This run uses the IHP SG13G2 PDK with a modified .lib file. The gates' delay, capacitance and power values were changed, so the results differ from those of the original IHP SG13G2. The other PDK files (.lef, .gds, wire RC) are unchanged.

==> config.mk <==
export PLATFORM = ihp-sg13g2
export DESIGN_NAME = drive_arbiter
export DESIGN_NICKNAME = d
export VERILOG_FILES = /design/src/rtl/drive_arbiter.sv
export SDC_FILE = /design/constraint.sdc
export NUM_CORES = 1
export LEC_CHECK = 0
export BUFFER_PORTS_ARGS = -buffer_cell sg13g2_buf_2
export CORE_MARGIN = 17
export CORE_UTILIZATION = 45
export CTS_CLUSTER_DIAMETER = 100
export DETAILED_ROUTE_END_ITERATION = 7
export LIB_FILES = /design/modified/sg13g2_stdcell_typ_1p20V_25C.lib
export PLACE_DENSITY_LB_ADDON = 0.05
export SETUP_SLACK_MARGIN = 0.15
export SLEW_MARGIN = 20
export SYNTH_ARGS = -nofsm -noshare
export SYNTH_HDL_FRONTEND = slang
export SYNTH_SLANG_ARGS = --single-unit
==> constraint.sdc <==
create_clock -name clk -period 3.35 [get_ports clk]
set_input_delay 0.335 -clock clk [delete_from_list [all_inputs] [get_ports clk]]
set_output_delay 0.335 -clock clk [all_outputs]
set_load 0.03 [all_outputs]
==> src/rtl/drive_arbiter.sv <==
// Drive arbiter: estop/manual/line arbitration, per-wheel PWM, and dead-time sequencing on polarity reversal.
// Optional duty ramping is enabled by defining DRIVE_RAMP_EN. Encoding: direction 0 = FORWARDS, 1 = REVERSE.
module drive_arbiter #(
  parameter int PWM_PERIOD = 100,
  parameter int DUTY_FULL  = 100,
  parameter int DUTY_SLOW  = 40,
  parameter int DUTY_PIVOT = 60,
  parameter int DEADTIME   = 50000,
  parameter int RAMP_STEP  = 5
) (
  input  logic       clk,
  input  logic       rst,
  input  logic       direction,
  input  logic [3:0] dir_cmd,
  input  logic       man_en,
  input  logic [3:0] man_cmd,
  input  logic       estop,
  output logic       pwm_l,
  output logic       pwm_r,
  output logic       dir_l,
  output logic       dir_r,
  output logic [1:0] state,
  output logic [1:0] src
);

  localparam int DW = 9;
  localparam int TW = (DEADTIME > 1) ? $clog2(DEADTIME) : 1;

  localparam logic [DW-1:0] PERIOD_LAST = DW'(PWM_PERIOD - 1);
  localparam logic [DW-1:0] D_FULL      = DW'(DUTY_FULL);
  localparam logic [DW-1:0] D_SLOW      = DW'(DUTY_SLOW);
  localparam logic [DW-1:0] D_PIVOT     = DW'(DUTY_PIVOT);
  localparam logic [TW-1:0] DT_LAST     = TW'(DEADTIME - 1);

`ifdef DRIVE_RAMP_EN
  localparam bit RAMP_EN = 1'b1;
`else
  localparam bit RAMP_EN = 1'b0;
`endif
  // Without ramping the step limit exceeds any possible duty difference, so duty jumps to target.
  localparam logic [DW:0] STEP_LIM = (DW+1)'(RAMP_EN ? RAMP_STEP : 512);

  localparam logic       FORWARDS     = 1'b0;
  localparam logic [3:0] CMD_STOP     = 4'd0;
  localparam logic [3:0] CMD_PROCEED  = 4'd1;
  localparam logic [3:0] CMD_HARD_L   = 4'd2;
  localparam logic [3:0] CMD_HARD_R   = 4'd3;
  localparam logic [3:0] CMD_NINETY_L = 4'd4;
  localparam logic [3:0] CMD_NINETY_R = 4'd5;

  typedef enum logic [1:0] {
    S_IDLE  = 2'd0,
    S_RUN   = 2'd1,
    S_DEAD  = 2'd2,
    S_ESTOP = 2'd3
  } state_e;

  state_e        state_q, state_d;
  logic [DW-1:0] cnt_q, cnt_d;
  logic [TW-1:0] dt_q, dt_d;
  logic [DW-1:0] duty_l_q, duty_l_d, duty_r_q, duty_r_d;
  logic          dir_l_q, dir_l_d, dir_r_q, dir_r_d;
  logic          pwm_l_q, pwm_l_d, pwm_r_q, pwm_r_d;
  logic [1:0]    src_q, src_d;
  logic [DW-1:0] tgt_duty_l_q, tgt_duty_l_d, tgt_duty_r_q, tgt_duty_r_d;
  logic          tgt_pol_l_q, tgt_pol_l_d, tgt_pol_r_q, tgt_pol_r_d;
  logic          tgt_stop_q, tgt_stop_d;

  logic [3:0] sel_cmd;
  logic       fwd_l, fwd_r;
  logic       wrap, pol_diff;

  function automatic logic [DW-1:0] step_toward(input logic [DW-1:0] cur, input logic [DW-1:0] tgt);
    logic [DW-1:0] step;
    step = STEP_LIM[DW-1:0];
    if (tgt > cur)
      step_toward = ({1'b0, tgt - cur} > STEP_LIM) ? cur + step : tgt;
    else
      step_toward = ({1'b0, cur - tgt} > STEP_LIM) ? cur - step : tgt;
  endfunction

  always_comb begin
    sel_cmd = dir_cmd;
    src_d   = 2'd0;
    if (estop) begin
      sel_cmd = CMD_STOP;
      src_d   = 2'd2;
    end else if (man_en) begin
      sel_cmd = man_cmd;
      src_d   = 2'd1;
    end
  end

  // STOP keeps the present wheel polarity so that stopping never triggers a dead-time.
  always_comb begin
    tgt_stop_d   = 1'b0;
    tgt_duty_l_d = '0;
    tgt_duty_r_d = '0;
    fwd_l        = 1'b1;
    fwd_r        = 1'b1;
    case (sel_cmd)
      CMD_PROCEED:  begin tgt_duty_l_d = D_FULL;  tgt_duty_r_d = D_FULL;  end
      CMD_HARD_L:   begin tgt_duty_l_d = D_SLOW;  tgt_duty_r_d = D_FULL;  end
      CMD_HARD_R:   begin tgt_duty_l_d = D_FULL;  tgt_duty_r_d = D_SLOW;  end
      CMD_NINETY_L: begin tgt_duty_l_d = D_PIVOT; tgt_duty_r_d = D_PIVOT; fwd_l = 1'b0; end
      CMD_NINETY_R: begin tgt_duty_l_d = D_PIVOT; tgt_duty_r_d = D_PIVOT; fwd_r = 1'b0; end
      default:      tgt_stop_d = 1'b1;
    endcase
    tgt_pol_l_d = tgt_stop_d ? dir_l_q : (fwd_l ^ (direction != FORWARDS));
    tgt_pol_r_d = tgt_stop_d ? dir_r_q : (fwd_r ^ (direction != FORWARDS));
  end

  assign wrap     = (cnt_q == PERIOD_LAST);
  assign pol_diff = (tgt_pol_l_q != dir_l_q) || (tgt_pol_r_q != dir_r_q);
  assign cnt_d    = wrap ? '0 : cnt_q + DW'(1);

  always_comb begin
    state_d  = state_q;
    dt_d     = dt_q;
    duty_l_d = duty_l_q;
    duty_r_d = duty_r_q;
    dir_l_d  = dir_l_q;
    dir_r_d  = dir_r_q;
    if (estop) begin
      state_d  = S_ESTOP;
      dt_d     = '0;
      duty_l_d = '0;
      duty_r_d = '0;
    end else begin
      case (state_q)
        S_IDLE: begin
          if (wrap) begin
            duty_l_d = '0;
            duty_r_d = '0;
          end
          if (!tgt_stop_q) begin
            if (pol_diff) begin
              state_d  = S_DEAD;
              dt_d     = '0;
              duty_l_d = '0;
              duty_r_d = '0;
            end else begin
              state_d = S_RUN;
            end
          end
        end
        S_RUN: begin
          if (pol_diff) begin
            state_d  = S_DEAD;
            dt_d     = '0;
            duty_l_d = '0;
            duty_r_d = '0;
          end else if (tgt_stop_q) begin
            state_d = S_IDLE;
            if (wrap) begin
              duty_l_d = '0;
              duty_r_d = '0;
            end
          end else if (wrap) begin
            duty_l_d = step_toward(duty_l_q, tgt_duty_l_q);
            duty_r_d = step_toward(duty_r_q, tgt_duty_r_q);
          end
        end
        S_DEAD: begin
          duty_l_d = '0;
          duty_r_d = '0;
          // Polarity is taken from the target as it stands at the terminal count, not at entry.
          if (dt_q == DT_LAST) begin
            dt_d    = '0;
            dir_l_d = tgt_pol_l_q;
            dir_r_d = tgt_pol_r_q;
            state_d = tgt_stop_q ? S_IDLE : S_RUN;
          end else begin
            dt_d = dt_q + TW'(1);
          end
        end
        default: begin
          duty_l_d = '0;
          duty_r_d = '0;
          dt_d     = '0;
          state_d  = S_DEAD;
        end
      endcase
    end
  end

  // Output PWM is registered from next-state values, so duty zeroing shows on the same edge.
  assign pwm_l_d = (cnt_d < duty_l_d);
  assign pwm_r_d = (cnt_d < duty_r_d);

  always_ff @(posedge clk or negedge rst) begin
    if (!rst) begin
      state_q      <= S_IDLE;
      cnt_q        <= '0;
      dt_q         <= '0;
      duty_l_q     <= '0;
      duty_r_q     <= '0;
      dir_l_q      <= 1'b1;
      dir_r_q      <= 1'b1;
      pwm_l_q      <= 1'b0;
      pwm_r_q      <= 1'b0;
      src_q        <= 2'd0;
      tgt_duty_l_q <= '0;
      tgt_duty_r_q <= '0;
      tgt_pol_l_q  <= 1'b1;
      tgt_pol_r_q  <= 1'b1;
      tgt_stop_q   <= 1'b1;
    end else begin
      state_q      <= state_d;
      cnt_q        <= cnt_d;
      dt_q         <= dt_d;
      duty_l_q     <= duty_l_d;
      duty_r_q     <= duty_r_d;
      dir_l_q      <= dir_l_d;
      dir_r_q      <= dir_r_d;
      pwm_l_q      <= pwm_l_d;
      pwm_r_q      <= pwm_r_d;
      src_q        <= src_d;
      tgt_duty_l_q <= tgt_duty_l_d;
      tgt_duty_r_q <= tgt_duty_r_d;
      tgt_pol_l_q  <= tgt_pol_l_d;
      tgt_pol_r_q  <= tgt_pol_r_d;
      tgt_stop_q   <= tgt_stop_d;
    end
  end

  assign pwm_l = pwm_l_q;
  assign pwm_r = pwm_r_q;
  assign dir_l = dir_l_q;
  assign dir_r = dir_r_q;
  assign state = state_q;
  assign src   = src_q;

endmodule

==> ihp-sg13g2_excerpts/config.mk <==
# Excerpt of ihp-sg13g2/config.mk
# The design's config.mk overrides what is set with ?=.
export DONT_USE_CELLS += \
sg13g2_lgcp_1 \
sg13g2_sighold \
sg13g2_slgcp_1 \
sg13g2_dfrbp_2
export IO_PLACER_V ?= Metal2
export IO_PLACER_H ?= Metal3
export CORE_MARGIN ?= 17.5
export PLACE_DENSITY ?= 0.65
export MIN_ROUTING_LAYER    ?= Metal2
export MAX_ROUTING_LAYER    ?= Metal5
==> ihp-sg13g2_excerpts/tech.lef <==
# Excerpt of ihp-sg13g2/lef/sg13g2_tech.lef
LAYER Metal1
  TYPE ROUTING ;
  DIRECTION HORIZONTAL ;
  PITCH 0.42 ;
  WIDTH 0.16 ;
END Metal1
LAYER Metal2
  TYPE ROUTING ;
  DIRECTION VERTICAL ;
  PITCH 0.48 ;
  WIDTH 0.20 ;
END Metal2
LAYER Metal3
  TYPE ROUTING ;
  DIRECTION HORIZONTAL ;
  PITCH 0.42 ;
  WIDTH 0.20 ;
END Metal3
LAYER Metal4
  TYPE ROUTING ;
  DIRECTION VERTICAL ;
  PITCH 0.48 ;
  WIDTH 0.20 ;
END Metal4
LAYER Metal5
  TYPE ROUTING ;
  DIRECTION HORIZONTAL ;
  PITCH 0.42 ;
  WIDTH 0.20 ;
END Metal5
# Excerpt of ihp-sg13g2/lef/sg13g2_stdcell.lef
SITE CoreSite
  CLASS CORE ;
  SIZE 0.48 BY 3.78 ;
END CoreSite
==> ihp-sg13g2_excerpts/setRC.tcl <==
# Excerpt of ihp-sg13g2/setRC.tcl
# Resistance in kohm and capacitance in pF, per um of wire. Final timing uses extracted values instead.
set_layer_rc -layer Metal2 -resistance 2.53519E-03 -capacitance 1.69121E-04
set_layer_rc -layer Metal3 -resistance 1.54329E-03 -capacitance 1.82832E-04
set_layer_rc -layer Metal4 -resistance 6.31424E-04 -capacitance 1.66454E-04
set_layer_rc -layer Metal5 -resistance 6.84051E-04 -capacitance 8.57431E-05
set_wire_rc -signal -resistance 2.07259E-03 -capacitance 1.73072E-04
set_wire_rc -clock -resistance 2.48603E-03 -capacitance 1.44812E-04
==> ihp-sg13g2_excerpts/modified/cells.lib <==
/* modified .lib: these are not the original PDK's values */
/* Excerpt of the modified library that the flow read. It holds, for a selection of cell families,
   the type with the most total area after synthesis of the first run. It also covers part of the
   worst setup path after synthesis of the first run. Delay tables are given for some arcs of that
   path, cut to the rows and columns near its slews and loads. Further tables are examples, with
   their first few index points only. Other cells, attributes and tables are omitted. */
/* /design/modified/sg13g2_stdcell_typ_1p20V_25C.lib (modified) */
library (sg13g2_stdcell_typ_1p20V_25C) {
  delay_model : table_lookup;
  capacitive_load_unit (1,pf);
  leakage_power_unit : "1pW";
  time_unit : "1ns";
  voltage_unit : "1V";
  input_threshold_pct_fall : 50;
  input_threshold_pct_rise : 50;
  nom_voltage : 1.2;
  output_threshold_pct_fall : 50;
  output_threshold_pct_rise : 50;
  slew_lower_threshold_pct_fall : 20;
  slew_lower_threshold_pct_rise : 20;
  slew_upper_threshold_pct_fall : 80;
  slew_upper_threshold_pct_rise : 80;
  power_lut_template (POWER_7x7ds1) {
    variable_1 : input_transition_time;
    variable_2 : total_output_net_capacitance;
  }
  lu_table_template (TIMING_DELAY_7x7ds1) {
    variable_1 : input_net_transition;
    variable_2 : total_output_net_capacitance;
  }
  power_lut_template (passive_POWER_7x1ds1) {
    variable_1 : input_transition_time;
  }
  cell (sg13g2_a21oi_1) {
    area : 9.072;
    cell_leakage_power : 115.622;
    pin (Y) {
      direction : "output";
      function : "!((A1*A2)+B1)";
      max_capacitance : 0.3;
      timing () {
        related_pin : "A2";
        timing_sense : negative_unate;
        timing_type : combinational;
        cell_fall (TIMING_DELAY_7x7ds1) {
          index_1 ("0.0966, 0.174");
          index_2 ("0.001, 0.0234");
          values ( \
            "0.134897, 0.326584", \
            "0.170108, 0.386737" \
          );
        }
      }
    }
    pin (A1) {
      direction : "input";
      capacitance : 0.00382768;
    }
    pin (A2) {
      direction : "input";
      capacitance : 0.00387285;
    }
    pin (B1) {
      direction : "input";
      capacitance : 0.00365543;
    }
  }
  cell (sg13g2_and2_1) {
    area : 9.072;
    cell_leakage_power : 220.176;
    pin (X) {
      direction : "output";
      function : "(A*B)";
      max_capacitance : 0.3;
    }
    pin (A) {
      direction : "input";
      capacitance : 0.00249171;
    }
    pin (B) {
      direction : "input";
      capacitance : 0.0024854;
    }
  }
  cell (sg13g2_and4_1) {
    area : 14.5152;
    pin (X) {
      direction : "output";
      function : "(A*B*C*D)";
      max_capacitance : 0.3;
      timing () {
        related_pin : "B";
        timing_sense : positive_unate;
        timing_type : combinational;
        cell_rise (TIMING_DELAY_7x7ds1) {
          index_1 ("0.0186, 0.0966, 0.174");
          index_2 ("0.001, 0.0234");
          values ( \
            "0.255166, 0.421594", \
            "0.314092, 0.48109", \
            "0.36112, 0.53104" \
          );
        }
      }
    }
    pin (A) {
      direction : "input";
      capacitance : 0.00232237;
    }
    pin (B) {
      direction : "input";
      capacitance : 0.00244587;
    }
    pin (C) {
      direction : "input";
      capacitance : 0.00244137;
    }
    pin (D) {
      direction : "input";
      capacitance : 0.00244917;
    }
  }
  cell (sg13g2_buf_2) {
    area : 9.072;
    pin (X) {
      direction : "output";
      function : "A";
      max_capacitance : 0.6;
      timing () {
        related_pin : "A";
        timing_sense : positive_unate;
        timing_type : combinational;
        cell_rise (TIMING_DELAY_7x7ds1) {
          index_1 ("0.0186, 0.0966, 0.174");
          index_2 ("0.001, 0.0468");
          values ( \
            "0.0846631, 0.190565", \
            "0.141198, 0.248732", \
            "0.177777, 0.287548" \
          );
        }
      }
    }
    pin (A) {
      direction : "input";
      capacitance : 0.00366696;
    }
  }
  cell (sg13g2_buf_8) {
    area : 23.5872;
    cell_leakage_power : 1163.72;
    pin (X) {
      direction : "output";
      function : "A";
      max_capacitance : 2.4;
    }
    pin (A) {
      direction : "input";
      capacitance : 0.0119921;
    }
  }
  cell (sg13g2_dfrbpq_1) {
    area : 48.9888;
    cell_leakage_power : 648.355;
    pin (Q) {
      direction : "output";
      function : "IQ";
      max_capacitance : 0.3;
      timing () {
        related_pin : "CLK";
        timing_sense : non_unate;
        timing_type : rising_edge;
        cell_rise (TIMING_DELAY_7x7ds1) {
          index_1 ("0.0186, 0.0966");
          index_2 ("0.001, 0.0234");
          values ( \
            "0.264167, 0.37443", \
            "0.327662, 0.438896" \
          );
        }
      }
    }
    pin (CLK) {
      direction : "input";
      capacitance : 0.00376676;
      internal_power () {
        rise_power (passive_POWER_7x1ds1) {
          index_1 ("0.0186, 0.0966");
          values ( \
            "0.00751182, 0.00724914" \
          );
        }
      }
    }
    pin (D) {
      direction : "input";
      capacitance : 0.00193068;
    }
    pin (RESET_B) {
      direction : "input";
      capacitance : 0.00691786;
    }
    ff (IQ,IQN) {
      clear : "RESET_B'";
      clocked_on : "CLK";
      next_state : "D";
    }
  }
  cell (sg13g2_inv_1) {
    area : 5.4432;
    cell_leakage_power : 99.5451;
    pin (Y) {
      direction : "output";
      function : "!(A)";
      max_capacitance : 0.3;
      timing () {
        related_pin : "A";
        timing_sense : negative_unate;
        timing_type : combinational;
        cell_rise (TIMING_DELAY_7x7ds1) {
          index_1 ("0.0186, 0.0966, 0.174");
          index_2 ("0.001, 0.0234");
          values ( \
            "0.0269398, 0.111215", \
            "0.0521818, 0.166866", \
            "0.0647917, 0.210949" \
          );
        }
      }
    }
    pin (A) {
      direction : "input";
      capacitance : 0.00289612;
    }
  }
  cell (sg13g2_mux2_1) {
    area : 18.144;
    cell_leakage_power : 352.265;
    pin (X) {
      direction : "output";
      function : "(!S*A0)+(S*A1)";
      max_capacitance : 0.3;
      timing () {
        related_pin : "A0";
        timing_sense : positive_unate;
        timing_type : combinational;
        cell_rise (TIMING_DELAY_7x7ds1) {
          index_1 ("0.0186, 0.0966, 0.174");
          index_2 ("0.001, 0.0234, 0.039");
          values ( \
            "0.128308, 0.243, 0.315092", \
            "0.185985, 0.301217, 0.373466", \
            "0.225233, 0.341916, 0.414397" \
          );
        }
      }
    }
    pin (A0) {
      direction : "input";
      capacitance : 0.0035313;
    }
    pin (A1) {
      direction : "input";
      capacitance : 0.00366345;
    }
    pin (S) {
      direction : "input";
      capacitance : 0.00641389;
    }
  }
  cell (sg13g2_nand2_1) {
    area : 7.2576;
    cell_leakage_power : 155.179;
    pin (Y) {
      direction : "output";
      function : "!(A*B)";
      max_capacitance : 0.3;
      timing () {
        related_pin : "A";
        timing_sense : negative_unate;
        timing_type : combinational;
        cell_rise (TIMING_DELAY_7x7ds1) {
          index_1 ("0.0186, 0.0966");
          index_2 ("0.001, 0.0234, 0.039");
          values ( \
            "0.0333955, 0.127685, 0.191241", \
            "0.0642472, 0.190384, 0.256208" \
          );
        }
      }
      internal_power () {
        related_pin : "B";
        rise_power (POWER_7x7ds1) {
          index_1 ("0.0186, 0.0966, 0.174");
          index_2 ("0.001, 0.0234, 0.039");
          values ( \
            "0.00184142, 0.0019807, 0.0019574", \
            "0.00169741, 0.0018522, 0.0018571", \
            "0.00180724, 0.00179398, 0.00182901" \
          );
        }
      }
    }
    pin (A) {
      direction : "input";
      capacitance : 0.00352083;
    }
    pin (B) {
      direction : "input";
      capacitance : 0.00363331;
    }
  }
  cell (sg13g2_nor2_1) {
    area : 7.2576;
    cell_leakage_power : 94.5328;
    pin (Y) {
      direction : "output";
      function : "!(A+B)";
      max_capacitance : 0.3;
      timing () {
        related_pin : "A";
        timing_sense : negative_unate;
        timing_type : combinational;
        cell_rise (TIMING_DELAY_7x7ds1) {
          index_1 ("0.0186, 0.0966");
          index_2 ("0.001, 0.0234, 0.039");
          values ( \
            "0.049918, 0.205771, 0.312608", \
            "0.0780766, 0.242808, 0.350004" \
          );
        }
      }
    }
    pin (A) {
      direction : "input";
      capacitance : 0.00386166;
    }
    pin (B) {
      direction : "input";
      capacitance : 0.00370721;
    }
  }
  cell (sg13g2_o21ai_1) {
    area : 9.072;
    cell_leakage_power : 181.095;
    pin (Y) {
      direction : "output";
      function : "!((A1+A2)*B1)";
      max_capacitance : 0.3;
      timing () {
        related_pin : "A2";
        timing_sense : negative_unate;
        timing_type : combinational;
        cell_rise (TIMING_DELAY_7x7ds1) {
          index_1 ("0.0966, 0.174, 0.3294");
          index_2 ("0.001, 0.0234");
          values ( \
            "0.105477, 0.30239", \
            "0.13025, 0.344154", \
            "0.165991, 0.42179" \
          );
        }
      }
      internal_power () {
        related_pin : "B1";
        rise_power (POWER_7x7ds1) {
          index_1 ("0.0186, 0.0966");
          index_2 ("0.001, 0.0234");
          values ( \
            "0.00101842, 0.00132726", \
            "0.000926194, 0.00118532" \
          );
        }
      }
    }
    pin (A1) {
      direction : "input";
      capacitance : 0.00458531;
    }
    pin (A2) {
      direction : "input";
      capacitance : 0.00454322;
    }
    pin (B1) {
      direction : "input";
      capacitance : 0.0043651;
    }
  }
  cell (sg13g2_or2_1) {
    area : 9.072;
    cell_leakage_power : 113.746;
    pin (X) {
      direction : "output";
      function : "(A+B)";
      max_capacitance : 0.3;
      timing () {
        related_pin : "A";
        timing_sense : positive_unate;
        timing_type : combinational;
        cell_rise (TIMING_DELAY_7x7ds1) {
          index_1 ("0.0186, 0.0966");
          index_2 ("0.001, 0.0234, 0.039");
          values ( \
            "0.082859, 0.179841, 0.243688", \
            "0.13749, 0.235241, 0.299166" \
          );
        }
      }
    }
    pin (A) {
      direction : "input";
      capacitance : 0.0025675;
    }
    pin (B) {
      direction : "input";
      capacitance : 0.002389;
    }
  }
  cell (sg13g2_xnor2_1) {
    area : 14.5152;
    cell_leakage_power : 231.773;
    pin (Y) {
      direction : "output";
      function : "!(A^B)";
      max_capacitance : 0.3;
      timing () {
        related_pin : "A";
        timing_sense : non_unate;
        timing_type : combinational;
        cell_rise (TIMING_DELAY_7x7ds1) {
          index_1 ("0.0186, 0.0966");
          index_2 ("0.001, 0.0234, 0.039");
          values ( \
            "0.0957371, 0.32809, 0.486371", \
            "0.144211, 0.384706, 0.543627" \
          );
        }
      }
    }
    pin (A) {
      direction : "input";
      capacitance : 0.00736454;
    }
    pin (B) {
      direction : "input";
      capacitance : 0.00666569;
    }
  }
}
Results with the modified .lib:
== Word-level counts from Yosys, hierarchy flattened ==
Index checks and enable logic that the tools add are counted.

* Bitwise logic cells: 3
* Reductions and logical operators: 8
* Add/subtract/negate cells: 2
* Eq/ne operators: 14
* Mux-type cells: 41
* Magnitude comparators: 2

{| class="wikitable"
|+ Operators with widths
! kind !! number
|-
| $mux 9 || 15
|-
| $mux 16 || 4
|-
| $pmux 16 s3 || 1
|-
| $pmux 7 s3 || 2
|-
| $pmux 9 s2 || 2
|-
| $lt 9x9->1 || 2
|-
| $add 16x1->16 const B || 1
|-
| $eq 16x16->1 const B || 1
|-
| $mux 2 || 7
|-
| $add 9x1->9 const B || 1
|-
| $eq 9x7->1 const B || 1
|-
| $eq 4x2->1 const B || 2
|-
| $eq 4x3->1 const B || 2
|-
| $mux 4 || 2
|-
| $mux 1 || 7
|-
| $ne 3x3->1 const B || 2
|-
| $pmux 2 s3 || 1
|-
| $reduce_and 3->1 || 2
|-
| $reduce_or 2->1 || 3
|-
| $reduce_or 5->1 || 1
|-
| $eq 4x1->1 const B || 1
|-
| $ne 4x4->1 const B || 1
|-
| $eq 2x1->1 const B || 1
|-
| $eq 2x2->1 const B || 1
|-
| other kinds (5) || 7
|}

* Input bits: 13
* Flip-flop bits (word level): 72

== Logic depth before layout (Yosys ltp) ==
Gate-level depths: netlist of the first run.

* Depth in word-level cells: 7
* Mapped depth: 10

== Worst setup path after synthesis of the first run ==
No wires, ideal clock.

* Path type: register -> register
* Start: register dt_q[0]
* End: register dt_q[15]
* Required time: 3.132 ns
* Arrival: 2.716 ns
* Stages on the path, launching flop included: 11
* Buffers on the path: 3
* Setup time: 0.218 ns
* Path slack: 0.416 ns
* Path through: dfrbpq_1 and4_1 buf_2 and4_1 buf_2 and3_1 buf_2 and4_2 a21oi_1 o21ai_1 o21ai_1

* Cells in the longest elaborated chain, start to end: 4
* Elaborated cells between the ends (all ways): 5
* Those cells by class: 1 x add/sub; 1 x eq/ne; 3 x mux

{| class="wikitable"
|+ RTL lines
! item !! line !! text
|-
| from (decl) || 60 || <nowiki>logic [TW-1:0] dt_q, dt_d;</nowiki>
|-
| from (signal assigned) || 211 || <nowiki>dt_q <= dt_d;</nowiki>
|-
| $add 16x1->16 or $eq 16x16->1 (tied branches) || 174, 168 ||
|-
| $mux 16 * || 168 || <nowiki>if (dt_q == DT_LAST) begin</nowiki>
|-
| $pmux 16 s3 * || 130 || <nowiki>case (state_q)</nowiki>
|-
| $mux 16 * || 124 || <nowiki>if (estop) begin</nowiki>
|}

Every way passes the cells marked *; elsewhere a longest branch is shown, timed or not.
A chain may end at the register's enable or synchronous reset.

== Worst setup path after layout of the first run ==
Ends and elaborated chain as after synthesis.

== Use of the excerpt's cells after synthesis of the first run ==
{| class="wikitable"
|+ Cells by type
! cell !! number !! area (µm²)
|-
| dfrbpq_1 || 62 || 3037.3
|-
| o21ai_1 || 37 || 335.7
|-
| nand2_1 || 31 || 225.0
|-
| a21oi_1 || 21 || 190.5
|-
| and2_1 || 19 || 172.4
|-
| mux2_1 || 8 || 145.2
|-
| nor2_1 || 20 || 145.2
|-
| inv_1 || 23 || 125.2
|-
| xnor2_1 || 7 || 101.6
|-
| and4_1 || 6 || 87.1
|-
| or2_1 || 9 || 81.6
|-
| buf_8 || 3 || 70.8
|-
| buf_2 || 4 || 36.3
|-
| other types (18) || 119 || 1246.0
|-
| all cells || 369 || 5999.8
|}

== Cell delays on the worst setup path before layout of the first run ==
No wires, ideal clock.

* Path type: register -> register
* Launch clock arrival: 0.0000 ns

{| class="wikitable"
|+ Arcs
! cell !! pins !! edges !! slew at the input (ns) !! load capacitance (pF) !! arc delay (ns) !! arrival at the output (ns)
|-
| dfrbpq_1 || CLK -> Q || rise -> rise || 0.0000 || 0.0209 || 0.3468 || 0.3468
|-
| and4_1 || B -> X || rise -> rise || 0.1580 || 0.0037 || 0.3720 || 0.7188
|-
| buf_2 || A -> X || rise -> rise || 0.0875 || 0.0232 || 0.1866 || 0.9054
|-
| and4_1 || B -> X || rise -> rise || 0.0906 || 0.0037 || 0.3299 || 1.2353
|-
| buf_2 || A -> X || rise -> rise || 0.0865 || 0.0188 || 0.1756 || 1.4110
|-
| and3_1 || C -> X || rise -> rise || 0.0782 || 0.0037 || 0.2688 || 1.6798
|-
| buf_2 || A -> X || rise -> rise || 0.0770 || 0.0227 || 0.1777 || 1.8575
|-
| and4_2 || D -> X || rise -> rise || 0.0888 || 0.0163 || 0.4538 || 2.3112
|-
| a21oi_1 || A2 -> Y || rise -> fall || 0.1416 || 0.0043 || 0.1857 || 2.4969
|-
| o21ai_1 || A2 -> Y || fall -> rise || 0.1301 || 0.0045 || 0.1480 || 2.6449
|-
| o21ai_1 || B1 -> Y || rise -> fall || 0.1186 || 0.0019 || 0.0714 || 2.7163
|}

* Arrival: 2.7163 ns
* Required time: 3.1321 ns
* Path slack: 0.4158 ns

Results with the modified .lib:
==> flow_metrics.env, run 1 <==
export IMPL_wl_metal2_mm=4.97
export IMPL_finalWeightedCongestion=0.474
export IMPL_final_common_cell="dfrbpq_1"
export IMPL_grt_antenna_before_repair=0
export IMPL_synth_xor_area_share_pct=3.15
export IMPL_clock_sinks=62
export IMPL_fmax_mhz=329
export IMPL_drv_fanout=1
export IMPL_rows=30
export IMPL_post_route_period_util_pct=90.6
export IMPL_reg2reg_to="dt_q[15]$_DFFE_PN0P_"
export IMPL_drt_total_wl_mm=9.89
export IMPL_routedWlPerCell_um=23.1
export IMPL_coreArea_mm2=0.0130
export IMPL_cp_required_ns=3.77
export IMPL_drive_gt1_share_pct=12.8
export IMPL_cts_max_path_buffers=2
export IMPL_route_metal4_wl_um=145
export IMPL_hold_path_class="in2reg"
export IMPL_period_needed_ns=3.04
export IMPL_taps=0
export IMPL_cp_end_kind="register"
export IMPL_power_mw=1.23
export IMPL_first_pass_iters=4
export IMPL_cp_num_cells=7
export IMPL_portBuffers=20
export IMPL_die_area_mm2=0.0223
export IMPL_htree_num_levels=4
export IMPL_postSynthCellCount=369
export IMPL_yosys_most_used_dff="dfrbpq_1"
export IMPL_die_w_um=149
export IMPL_setup_violations=0
export IMPL_synth_simple_area_share_pct=24.0
export IMPL_cts_inserted_buffers=17
export IMPL_root_buffer="buf_4"
export IMPL_areaGrowthSynthToFinish_pct=11.7
export IMPL_grt_start_max_net_pins=17
export IMPL_start_util_pct=46.1
export IMPL_critPathSlowestCell="and4_2"
export IMPL_ir_drop_v=0.00318
export IMPL_synth_comb_area_leader="simple AND/OR/NAND/NOR gates"
export IMPL_cp_arrival_ns=3.46
export IMPL_synth_compound_area_share_pct=14.5
export IMPL_min_from="man_en"
export IMPL_path_class="reg2reg"
export IMPL_syn_area_mm2=0.00600
export IMPL_drtAntennaViolNets=0
export IMPL_routed_via_density=6.32
export IMPL_leakage_nw=700
export IMPL_rsz0062_at_grt="false"
export IMPL_cp_startpoint="dt_q[0]$_DFFE_PN0P_"
export IMPL_tightestPinTransition_ns=0.486
export IMPL_post_route_drc_count=0
export IMPL_pin_count=21
export IMPL_slowest_delay_ns=0.52
export IMPL_critPathLaunchType="register"
export IMPL_powerDensity_mw_per_mm2=183
export IMPL_reg2reg_depth=7
export IMPL_post_route_util_pct=51.5
export IMPL_post_synth_top_area_fraction_pct=50.6
export IMPL_die_h_um=149
export IMPL_status="finished with violations"
export IMPL_tns_ns=0
export IMPL_dpl_hpwl_mm=7.59
export IMPL_violations="max-fanout violations"
export IMPL_synth_area_leaders="dfrbpq_1 (51%), o21ai_1 (5.6%), nand2_1 (3.7%)"
export IMPL_clk_latency_ns=0.62
export IMPL_path_clk_slew_ns=0.06
export IMPL_drt_iter0_markers=118
export IMPL_hold_viol_final=0
export IMPL_netlist_top_cell_by_area="dfrbpq_1"
export IMPL_yosys_mux_area_fraction_pct=2.42
export IMPL_cp_top_family="simple AND/OR/NAND/NOR gates"
export IMPL_timing_hold_ws_ns=0.0521
export IMPL_critical_path_max_fanout=6
export IMPL_path_cells="and4_1 > and4_2 > and3_2 > and4_2 > a21oi_1 > o21ai_1 > o21ai_1"
export IMPL_path_buf_inv=0
export IMPL_slew_headroom_pct=80.6
export IMPL_r2r_start="dt_q[0]$_DFFE_PN0P_"
export IMPL_cts_tree="done"
export IMPL_slew_viol_final=0
export IMPL_route_vias_total=2713
export IMPL_mostFrequentLayoutCells="dfrbpq_1 (61), o21ai_1 (37), buf_1 (35)"
export IMPL_wl_metal3_mm=4.77
export IMPL_num_fill_cells=749
export IMPL_grt_pass1_vias=2885
export IMPL_maxCapViolCount=0
export IMPL_grt_pass1_wl_mm=16.5
export IMPL_rrSetupSlack_ns=0.31
export IMPL_gr_total_overflow=0
export IMPL_ys_types=31
export IMPL_yosysSeqAreaShare_pct=50.6
export IMPL_fin_skew_ns=0.00706
export IMPL_ys_ff_latch=62
export IMPL_ctsHoldBuffers=0
export IMPL_diodes=0
export IMPL_crit_end="dt_q[15]$_DFFE_PN0P_"
export IMPL_grt_use_total_pct=6.53
export IMPL_syn_nets=382
export IMPL_yosys_warnings=1
export IMPL_nets=442
export IMPL_avgSynthCellArea_um2=16.3
-- synth_stat cells, drive strengths merged, types with 6 or more instances --
| master | number |
|---|---|
| a21oi | 21 |
| and2 | 19 |
| nand2b | 14 |
| nor3 | 12 |
| o21ai | 37 |
| or2 | 9 |
| a22oi | 12 |
| and4 | 7 |
| nand2 | 31 |
| and3 | 7 |
| inv | 24 |
| nand3 | 21 |
| nor2 | 21 |
| buf | 17 |
| dfrbpq | 62 |
| xnor2 | 7 |
| xor2 | 6 |
| mux2 | 8 |
| nor2b | 7 |
| a21o | 11 |
-- power by group --
part,internal (mW),switching [mW]
Combinational,0.0165,0.0361
Sequential,0.681,0.00599
Clock,0.228,0.256
-- worst min path at each step --
stage	endpoint	slack, ns	depth (start not counted)
after CTS	src[0]$_DFF_PN0_	0.03	3
after global routing	src[0]$_DFF_PN0_	0.03	3
final	src[0]$_DFF_PN0_	0.05	3
after floorplan	src[1]$_DFF_PN0_	0.39	0
after global placement	dt_q[15]$_DFFE_PN0P_	0.51	1
after detailed placement	dt_q[15]$_DFFE_PN0P_	0.50	1
-- area by class of cell --
type | count | area, um2 | share of cell area (%)
Multi-Input combinational cell | 266 | 2660 | 39.7
Inverter | 24 | 132 | 1.98
Clock buffer | 19 | 410 | 6.12
Sequential cell | 62 | 3040 | 45.3
Timing Repair Buffer | 58 | 463 | 6.90
-- registers in the layout, indices dropped and copies added (netlist names), 2 cells and up --
signal and flops:
cnt_q 9, tgt_duty_l_q 3, duty_l_q 9, tgt_duty_r_q 5
state 2, src 2, dt_q 16, duty_r_q 9
-- metal layers --
| metal | share of wire, % | global-route usage [%] | vias up |
|---|---|---|---|
| Metal5 | 0 | 0 | - |
| Metal4 | 1.5 | 0 | 0 |
| Metal3 | 48 | 11.3 | 34 |
| Metal2 | 50 | 15.2 | 1228 |
| Metal1 | - | - | 1451 |
-- timing repair --
| action | 4_1_cts | 5_1_grt |
|---|---|---|
| setup buffers | 0 | 4 |
| gates resized for setup | 0 | 10 |
| endpoints found under the setup margin | 0 | 3 |
-- per-stage QoR --
stage	cell area (um2)	cells	setup WS, ns
after floorplan	6000	369	0.416
after global placement	6240	406	0.300
after detailed placement	6240	406	0.255
after CTS	6650	425	0.211
after global routing	6700	429	0.162
final	6700	429	0.314
-- cells by family after synthesis --
group | count (synthesis)
mux | 8
flops | 62
simple gates | 159
xor+xnor | 13
buf+inv | 41
compound gates | 86
-- worst reg2reg max path, stage delays in order (launching register included) --
cell      delay [ns]
dfrbpq_1        0.42
and4_1          0.46
and4_2          0.52
and3_2          0.48
and4_2          0.52
a21oi_1         0.20
o21ai_1         0.16
o21ai_1         0.08
Power figures use the tool's default switching activity.
==> inputs of run 2 (changes only) <==
CORE_MARGIN = unset   (was 17)
Results with the modified .lib:
==> flow_metrics.env, run 2 (synthesis results as in run 1) <==
export IMPL_grt_pass1_vias=2844
export IMPL_r2r_start="cnt_q[0]$_DFF_PN0_"
export IMPL_slowest_delay_ns=0.53
export IMPL_seqPwrFrac_pct=55.9
export IMPL_path_buf_inv=1
export IMPL_nets=447
export IMPL_grt_use_total_pct=6.60
export IMPL_routed_via_density=6.27
export IMPL_post_route_drc_count=0
export IMPL_reg2reg_depth=8
export IMPL_p_sw_mw=0.301
export IMPL_maxCapViolCount=0
export IMPL_final_cell_area_mm2=0.00675
export IMPL_num_fill_cells=754
export IMPL_dpl_hpwl_mm=7.72
export IMPL_cp_num_cells=8
export IMPL_critical_path_max_fanout=7
export IMPL_areaGrowthSynthToFinish_pct=12.5
export IMPL_tightestPinTransition_ns=0.471
export IMPL_violations="max-fanout violations"
export IMPL_post_dp_cell_area_mm2=0.00626
export IMPL_status="finished with violations"
export IMPL_clock_sinks=62
export IMPL_cts_inserted_buffers=17
export IMPL_drt_total_wl_mm=10.1
export IMPL_htree_num_levels=4
export IMPL_diodes=0
export IMPL_critPathSlowestCell="and4_2"
export IMPL_leakage_nw=698
export IMPL_multi_input_area_mm2=0.00267
export IMPL_mostFrequentLayoutCells="dfrbpq_1 (60), buf_1 (40), o21ai_1 (37)"
export IMPL_slew_viol_final=0
export IMPL_die_h_um=150
export IMPL_grt_pass1_wl_mm=16.8
export IMPL_tns_ns=0
export IMPL_drtAntennaViolNets=0
export IMPL_period_needed_ns=3.01
export IMPL_route_vias_total=2722
export IMPL_fmax_mhz=332
export IMPL_drv_fanout=1
export IMPL_path_cells="and2_2 > and4_2 > buf_2 > nor3_1 > a221oi_1 > a21o_1 > a221oi_1 > a221oi_1"
export IMPL_fin_skew_ns=0.0114
export IMPL_cp_top_family="compound AO/OA/AOI/OAI gates"
export IMPL_gr_total_overflow=0
export IMPL_drive_gt1_share_pct=13.1
export IMPL_cp_startpoint="cnt_q[0]$_DFF_PN0_"
export IMPL_cts_max_path_buffers=2
export IMPL_holdPathStages=3
export IMPL_path_clk_slew_ns=0.06
export IMPL_ir_drop_v=0.00201
export IMPL_critPathLaunchType="register"
export IMPL_routedWlPerCell_um=23.3
export IMPL_regArea_mm2=0.00304
export IMPL_drt_iter0_markers=145
export IMPL_path_class="reg2reg"
export IMPL_place_ws_ns=0.249
export IMPL_path_common_cell="a221oi_1"
export IMPL_min_from="man_en"
export IMPL_grt_start_max_net_pins=17
export IMPL_power_frac_comb_pct=4.5
export IMPL_final_common_cell="dfrbpq_1"
export IMPL_wl_metal3_mm=4.71
export IMPL_powerDensity_mw_per_mm2=182
export IMPL_rows=30
export IMPL_root_buffer="buf_4"
export IMPL_route_metal4_wl_um=49
export IMPL_wl_metal2_mm=5.33
export IMPL_die_area_mm2=0.0226
export IMPL_grt_antenna_before_repair=0
export IMPL_hold_viol_final=0
export IMPL_taps=0
export IMPL_cp_required_ns=3.67
export IMPL_clockPowerShare_pct=39.6
export IMPL_coreArea_mm2=0.0131
export IMPL_post_route_util_pct=51.7
export IMPL_switching_share_pct=24.5
export IMPL_rsz0062_at_grt="true"
export IMPL_setup_violations=0
export IMPL_cp_end_kind="register"
export IMPL_start_util_pct=45.9
export IMPL_die_w_um=150
export IMPL_post_route_period_util_pct=89.9
export IMPL_largest_reg_flops=16
export IMPL_clk_latency_ns=0.62
export IMPL_cts_tree="done"
export IMPL_pin_count=21
export IMPL_setup_slack_ns=0.339
export IMPL_hold_path_class="in2reg"
export IMPL_internal_power_mw=0.926
export IMPL_top_register="dt_q"
export IMPL_first_pass_iters=4
export IMPL_slew_headroom_pct=81.2
export IMPL_cp_arrival_ns=3.33
export IMPL_portBuffers=20
export IMPL_finalWeightedCongestion=0.496
run 2: cell types whose count changed in the layout (fill, tap and decap cells not counted), sizes merged:
cell / delta
buf: +5
run 2: worst paths after layout:
check,end,slack [ns]
worst max register to register,pwm_l$_DFF_PN0_,0.34
worst min-delay path,src[0]$_DFF_PN0_,0.07
worst min register to register,dt_q[15]$_DFFE_PN0P_,0.53
min in group asynchronous,tgt_stop_q$_DFF_PN1_,0.45
worst max-delay path,pwm_l$_DFF_PN0_,0.34
max in group asynchronous,duty_r_q[7]$_DFF_PN0_,2.21
run 2: per-stage QoR:
| stage | power, mW | hold slack [ns] | cells |
|---|---|---|---|
| after floorplan | 0.725 | 0.389 | 369 |
| final | 1.23 | 0.0670 | 434 |
| after CTS | 1.24 | 0.0544 | 428 |
| after detailed placement | 0.753 | 0.510 | 409 |
| after global placement | 0.753 | 0.506 | 409 |
| after global routing | 1.28 | 0.0574 | 434 |
run 2: power groups by stage:
| stage | clock [mW] | combinational, mW | sequential (mW) |
|---|---|---|---|
| 4_1_cts | 0.502 | 0.0540 | 0.687 |
| 3_5_place_dp | 0 | 0.0537 | 0.700 |
| 3_3_place_gp | 0 | 0.0529 | 0.700 |
| 6_report | 0.486 | 0.0549 | 0.687 |
| 2_1_floorplan | 0 | 0.0245 | 0.700 |
| 5_1_grt | 0.530 | 0.0619 | 0.688 |
run 2: cell type report:
class	count	share of cell area, %
multi-input combinational	266	39.5
sequential	62	45.0
clock buffer	19	6.07
timing repair buffer	63	7.39
inverter	24	1.96
run 2: layer usage:
metal / GRT usage (%) / share of wire (%) / vias up
Metal1: - / - / 1460
Metal2: 15.4 / 53 / 1240
Metal3: 11.4 / 47 / 22
Metal4: 0 / 0.49 / 0
Metal5: 0 / 0 / -
run 2: worst min-delay path, stage by stage:
cell,delay (ns)
buf_2,0.15
inv_1,0.09
nor2_1,0.05
run 2: what timing repair did:
item	4_1_cts	5_1_grt
gates resized for setup	0	14
endpoints found under the setup margin	0	3
hold buffers	0	0
setup buffers	0	6
==> inputs of run 3 (changes only) <==
SKIP_LAST_GASP = 1   (was unset)
clock period = 3.6 ns   (was 3.35 ns; I/O delays follow)
Results with the modified .lib:
==> flow_metrics.env, run 3 (synthesis results as in run 1) <==
export IMPL_slew_headroom_pct=81.1
export IMPL_portBuffers=20
export IMPL_htree_num_levels=4
export IMPL_drive_gt1_share_pct=11.2
export IMPL_cts_inserted_buffers=17
export IMPL_violations="max-fanout violations"
export IMPL_grt_use_total_pct=6.59
export IMPL_cts_tree="done"
export IMPL_grt_antenna_before_repair=0
export IMPL_cp_arrival_ns=3.59
export IMPL_internal_power_mw=0.862
export IMPL_ir_drop_v=0.00267
export IMPL_post_route_drc_count=0
export IMPL_root_buffer="buf_4"
export IMPL_clockPowerShare_pct=39.7
export IMPL_cts_max_path_buffers=2
export IMPL_nets=434
export IMPL_drtAntennaViolNets=0
export IMPL_critical_path_max_fanout=7
export IMPL_diodes=0
export IMPL_multi_input_area_mm2=0.00266
export IMPL_die_area_mm2=0.0226
export IMPL_p_sw_mw=0.281
export IMPL_grt_pass1_wl_mm=16.6
export IMPL_regArea_mm2=0.00304
export IMPL_clock_sinks=62
export IMPL_wl_metal2_mm=5.04
export IMPL_drv_fanout=1
export IMPL_tightestPinTransition_ns=0.474
export IMPL_path_clk_slew_ns=0.06
export IMPL_tns_ns=0
export IMPL_cp_end_kind="register"
export IMPL_setup_violations=0
export IMPL_rows=30
export IMPL_status="finished with violations"
export IMPL_hold_viol_final=0
export IMPL_final_common_cell="dfrbpq_1"
export IMPL_postCtsSetupBuffers=0
export IMPL_routedWlPerCell_um=24.2
export IMPL_ctsHoldBuffers=0
export IMPL_path_class="reg2reg"
export IMPL_taps=0
export IMPL_power_frac_comb_pct=4.4
export IMPL_areaGrowthSynthToFinish_pct=10.9
export IMPL_slew_viol_final=0
export IMPL_gr_total_overflow=0
export IMPL_dpl_hpwl_mm=7.65
export IMPL_routed_via_density=6.36
export IMPL_top_register="dt_q"
export IMPL_clk_latency_ns=0.62
export IMPL_start_util_pct=45.9
export IMPL_leakage_nw=710
export IMPL_pin_count=21
export IMPL_mostFrequentLayoutCells="dfrbpq_1 (62), o21ai_1 (37), nand2_1 (31)"
export IMPL_drt_iter0_markers=115
export IMPL_cp_required_ns=3.91
export IMPL_die_w_um=150
export IMPL_switching_share_pct=24.6
export IMPL_hold_path_class="in2reg"
export IMPL_wl_metal3_mm=4.89
export IMPL_post_route_period_util_pct=90.9
export IMPL_critPathLaunchType="register"
export IMPL_place_ws_ns=0.457
export IMPL_seqPwrFrac_pct=55.9
export IMPL_fin_skew_ns=0.00552
export IMPL_cts_resized=0
export IMPL_period_needed_ns=3.27
export IMPL_num_fill_cells=763
export IMPL_rsz0062_at_grt="false"
export IMPL_first_pass_iters=4
export IMPL_die_h_um=150
export IMPL_setup_slack_ns=0.328
export IMPL_finalWeightedCongestion=0.498
export IMPL_maxCapViolCount=0
export IMPL_grt_pass1_vias=2831
export IMPL_coreArea_mm2=0.0131
export IMPL_powerDensity_mw_per_mm2=172
export IMPL_grt_start_max_net_pins=17
export IMPL_route_metal4_wl_um=265
export IMPL_drt_total_wl_mm=10.2
export IMPL_largest_reg_flops=16
export IMPL_fmax_mhz=306
export IMPL_route_vias_total=2677
## run 3: cell types whose count changed in the layout (fill, tap and decap cells not counted), moves of 2 or more
| cell | delta |
|---|---|
| and4_1 | +2 |
| dfrbpq_2 | -2 |
| and2_1 | +2 |
| dfrbpq_1 | +2 |
| buf_2 | -3 |
| and4_2 | -2 |
| buf_1 | -11 |
| and2_2 | -2 |
## run 3: critical path: stages (launching register included)
cell and delay, ns:
dfrbpq_1 0.40, xnor2_1 0.39, and4_2 0.69, nand3_1 0.25, a21o_1 0.34, a22oi_1 0.25
a221oi_1 0.30, a221oi_1 0.35
## run 3: power by group through the flow
stage	combinational [mW]	clock, mW	sequential [mW]
finish	0.0499	0.454	0.640
floorplan	0.0228	0	0.652
CTS	0.0499	0.463	0.640
global route	0.0560	0.496	0.640
detailed placement	0.0497	0	0.651
global placement	0.0493	0	0.651
## run 3: path summary, 6_finish.rpt
check	end	slack (ns)	cells after the start	from
min reg2reg	dt_q[15]$_DFFE_PN0P_	0.54	1	dt_q[15]$_DFFE_PN0P_
min	src[0]$_DFF_PN0_	0.07	3	man_en
max reg2reg	pwm_l$_DFF_PN0_	0.33	7	dir_r$_DFFE_PN1P_
max	pwm_l$_DFF_PN0_	0.33	7	dir_r$_DFFE_PN1P_
min in group asynchronous	dt_q[4]$_DFFE_PN0P_	0.28	1	rst
max in group asynchronous	cnt_q[0]$_DFF_PN0_	2.51	4	rst
## run 3: layout make-up
| cell class | count | area share, % |
|---|---|---|
| multi-input cells | 266 | 40.0 |
| clock buffers | 19 | 6.16 |
| flip-flops and latches | 62 | 45.7 |
| repair buffers | 50 | 6.24 |
| inverters | 24 | 1.99 |
## run 3: layer usage
layer	up-vias	GRT usage (%)	part of all wire (%)
Metal5	-	0	0
Metal3	39	11.6	48
Metal2	1204	15.0	49
Metal4	0	0.122	2.6
Metal1	1434	-	-
## run 3: per-stage QoR
| stage | util [%] | hold WS, ns | total power, mW | instances | instance area (um2) |
|---|---|---|---|---|---|
| floorplan | - | 0.414 | 0.674 | 369 | 6000 |
| global placement | 47.7 | 0.513 | 0.701 | 402 | 6230 |
| detailed placement | 47.7 | 0.511 | 0.701 | 402 | 6230 |
| CTS | 50.8 | 0.0476 | 1.15 | 421 | 6640 |
| global route | 50.9 | 0.0368 | 1.19 | 421 | 6650 |
| finish | 50.9 | 0.0687 | 1.14 | 421 | 6650 |
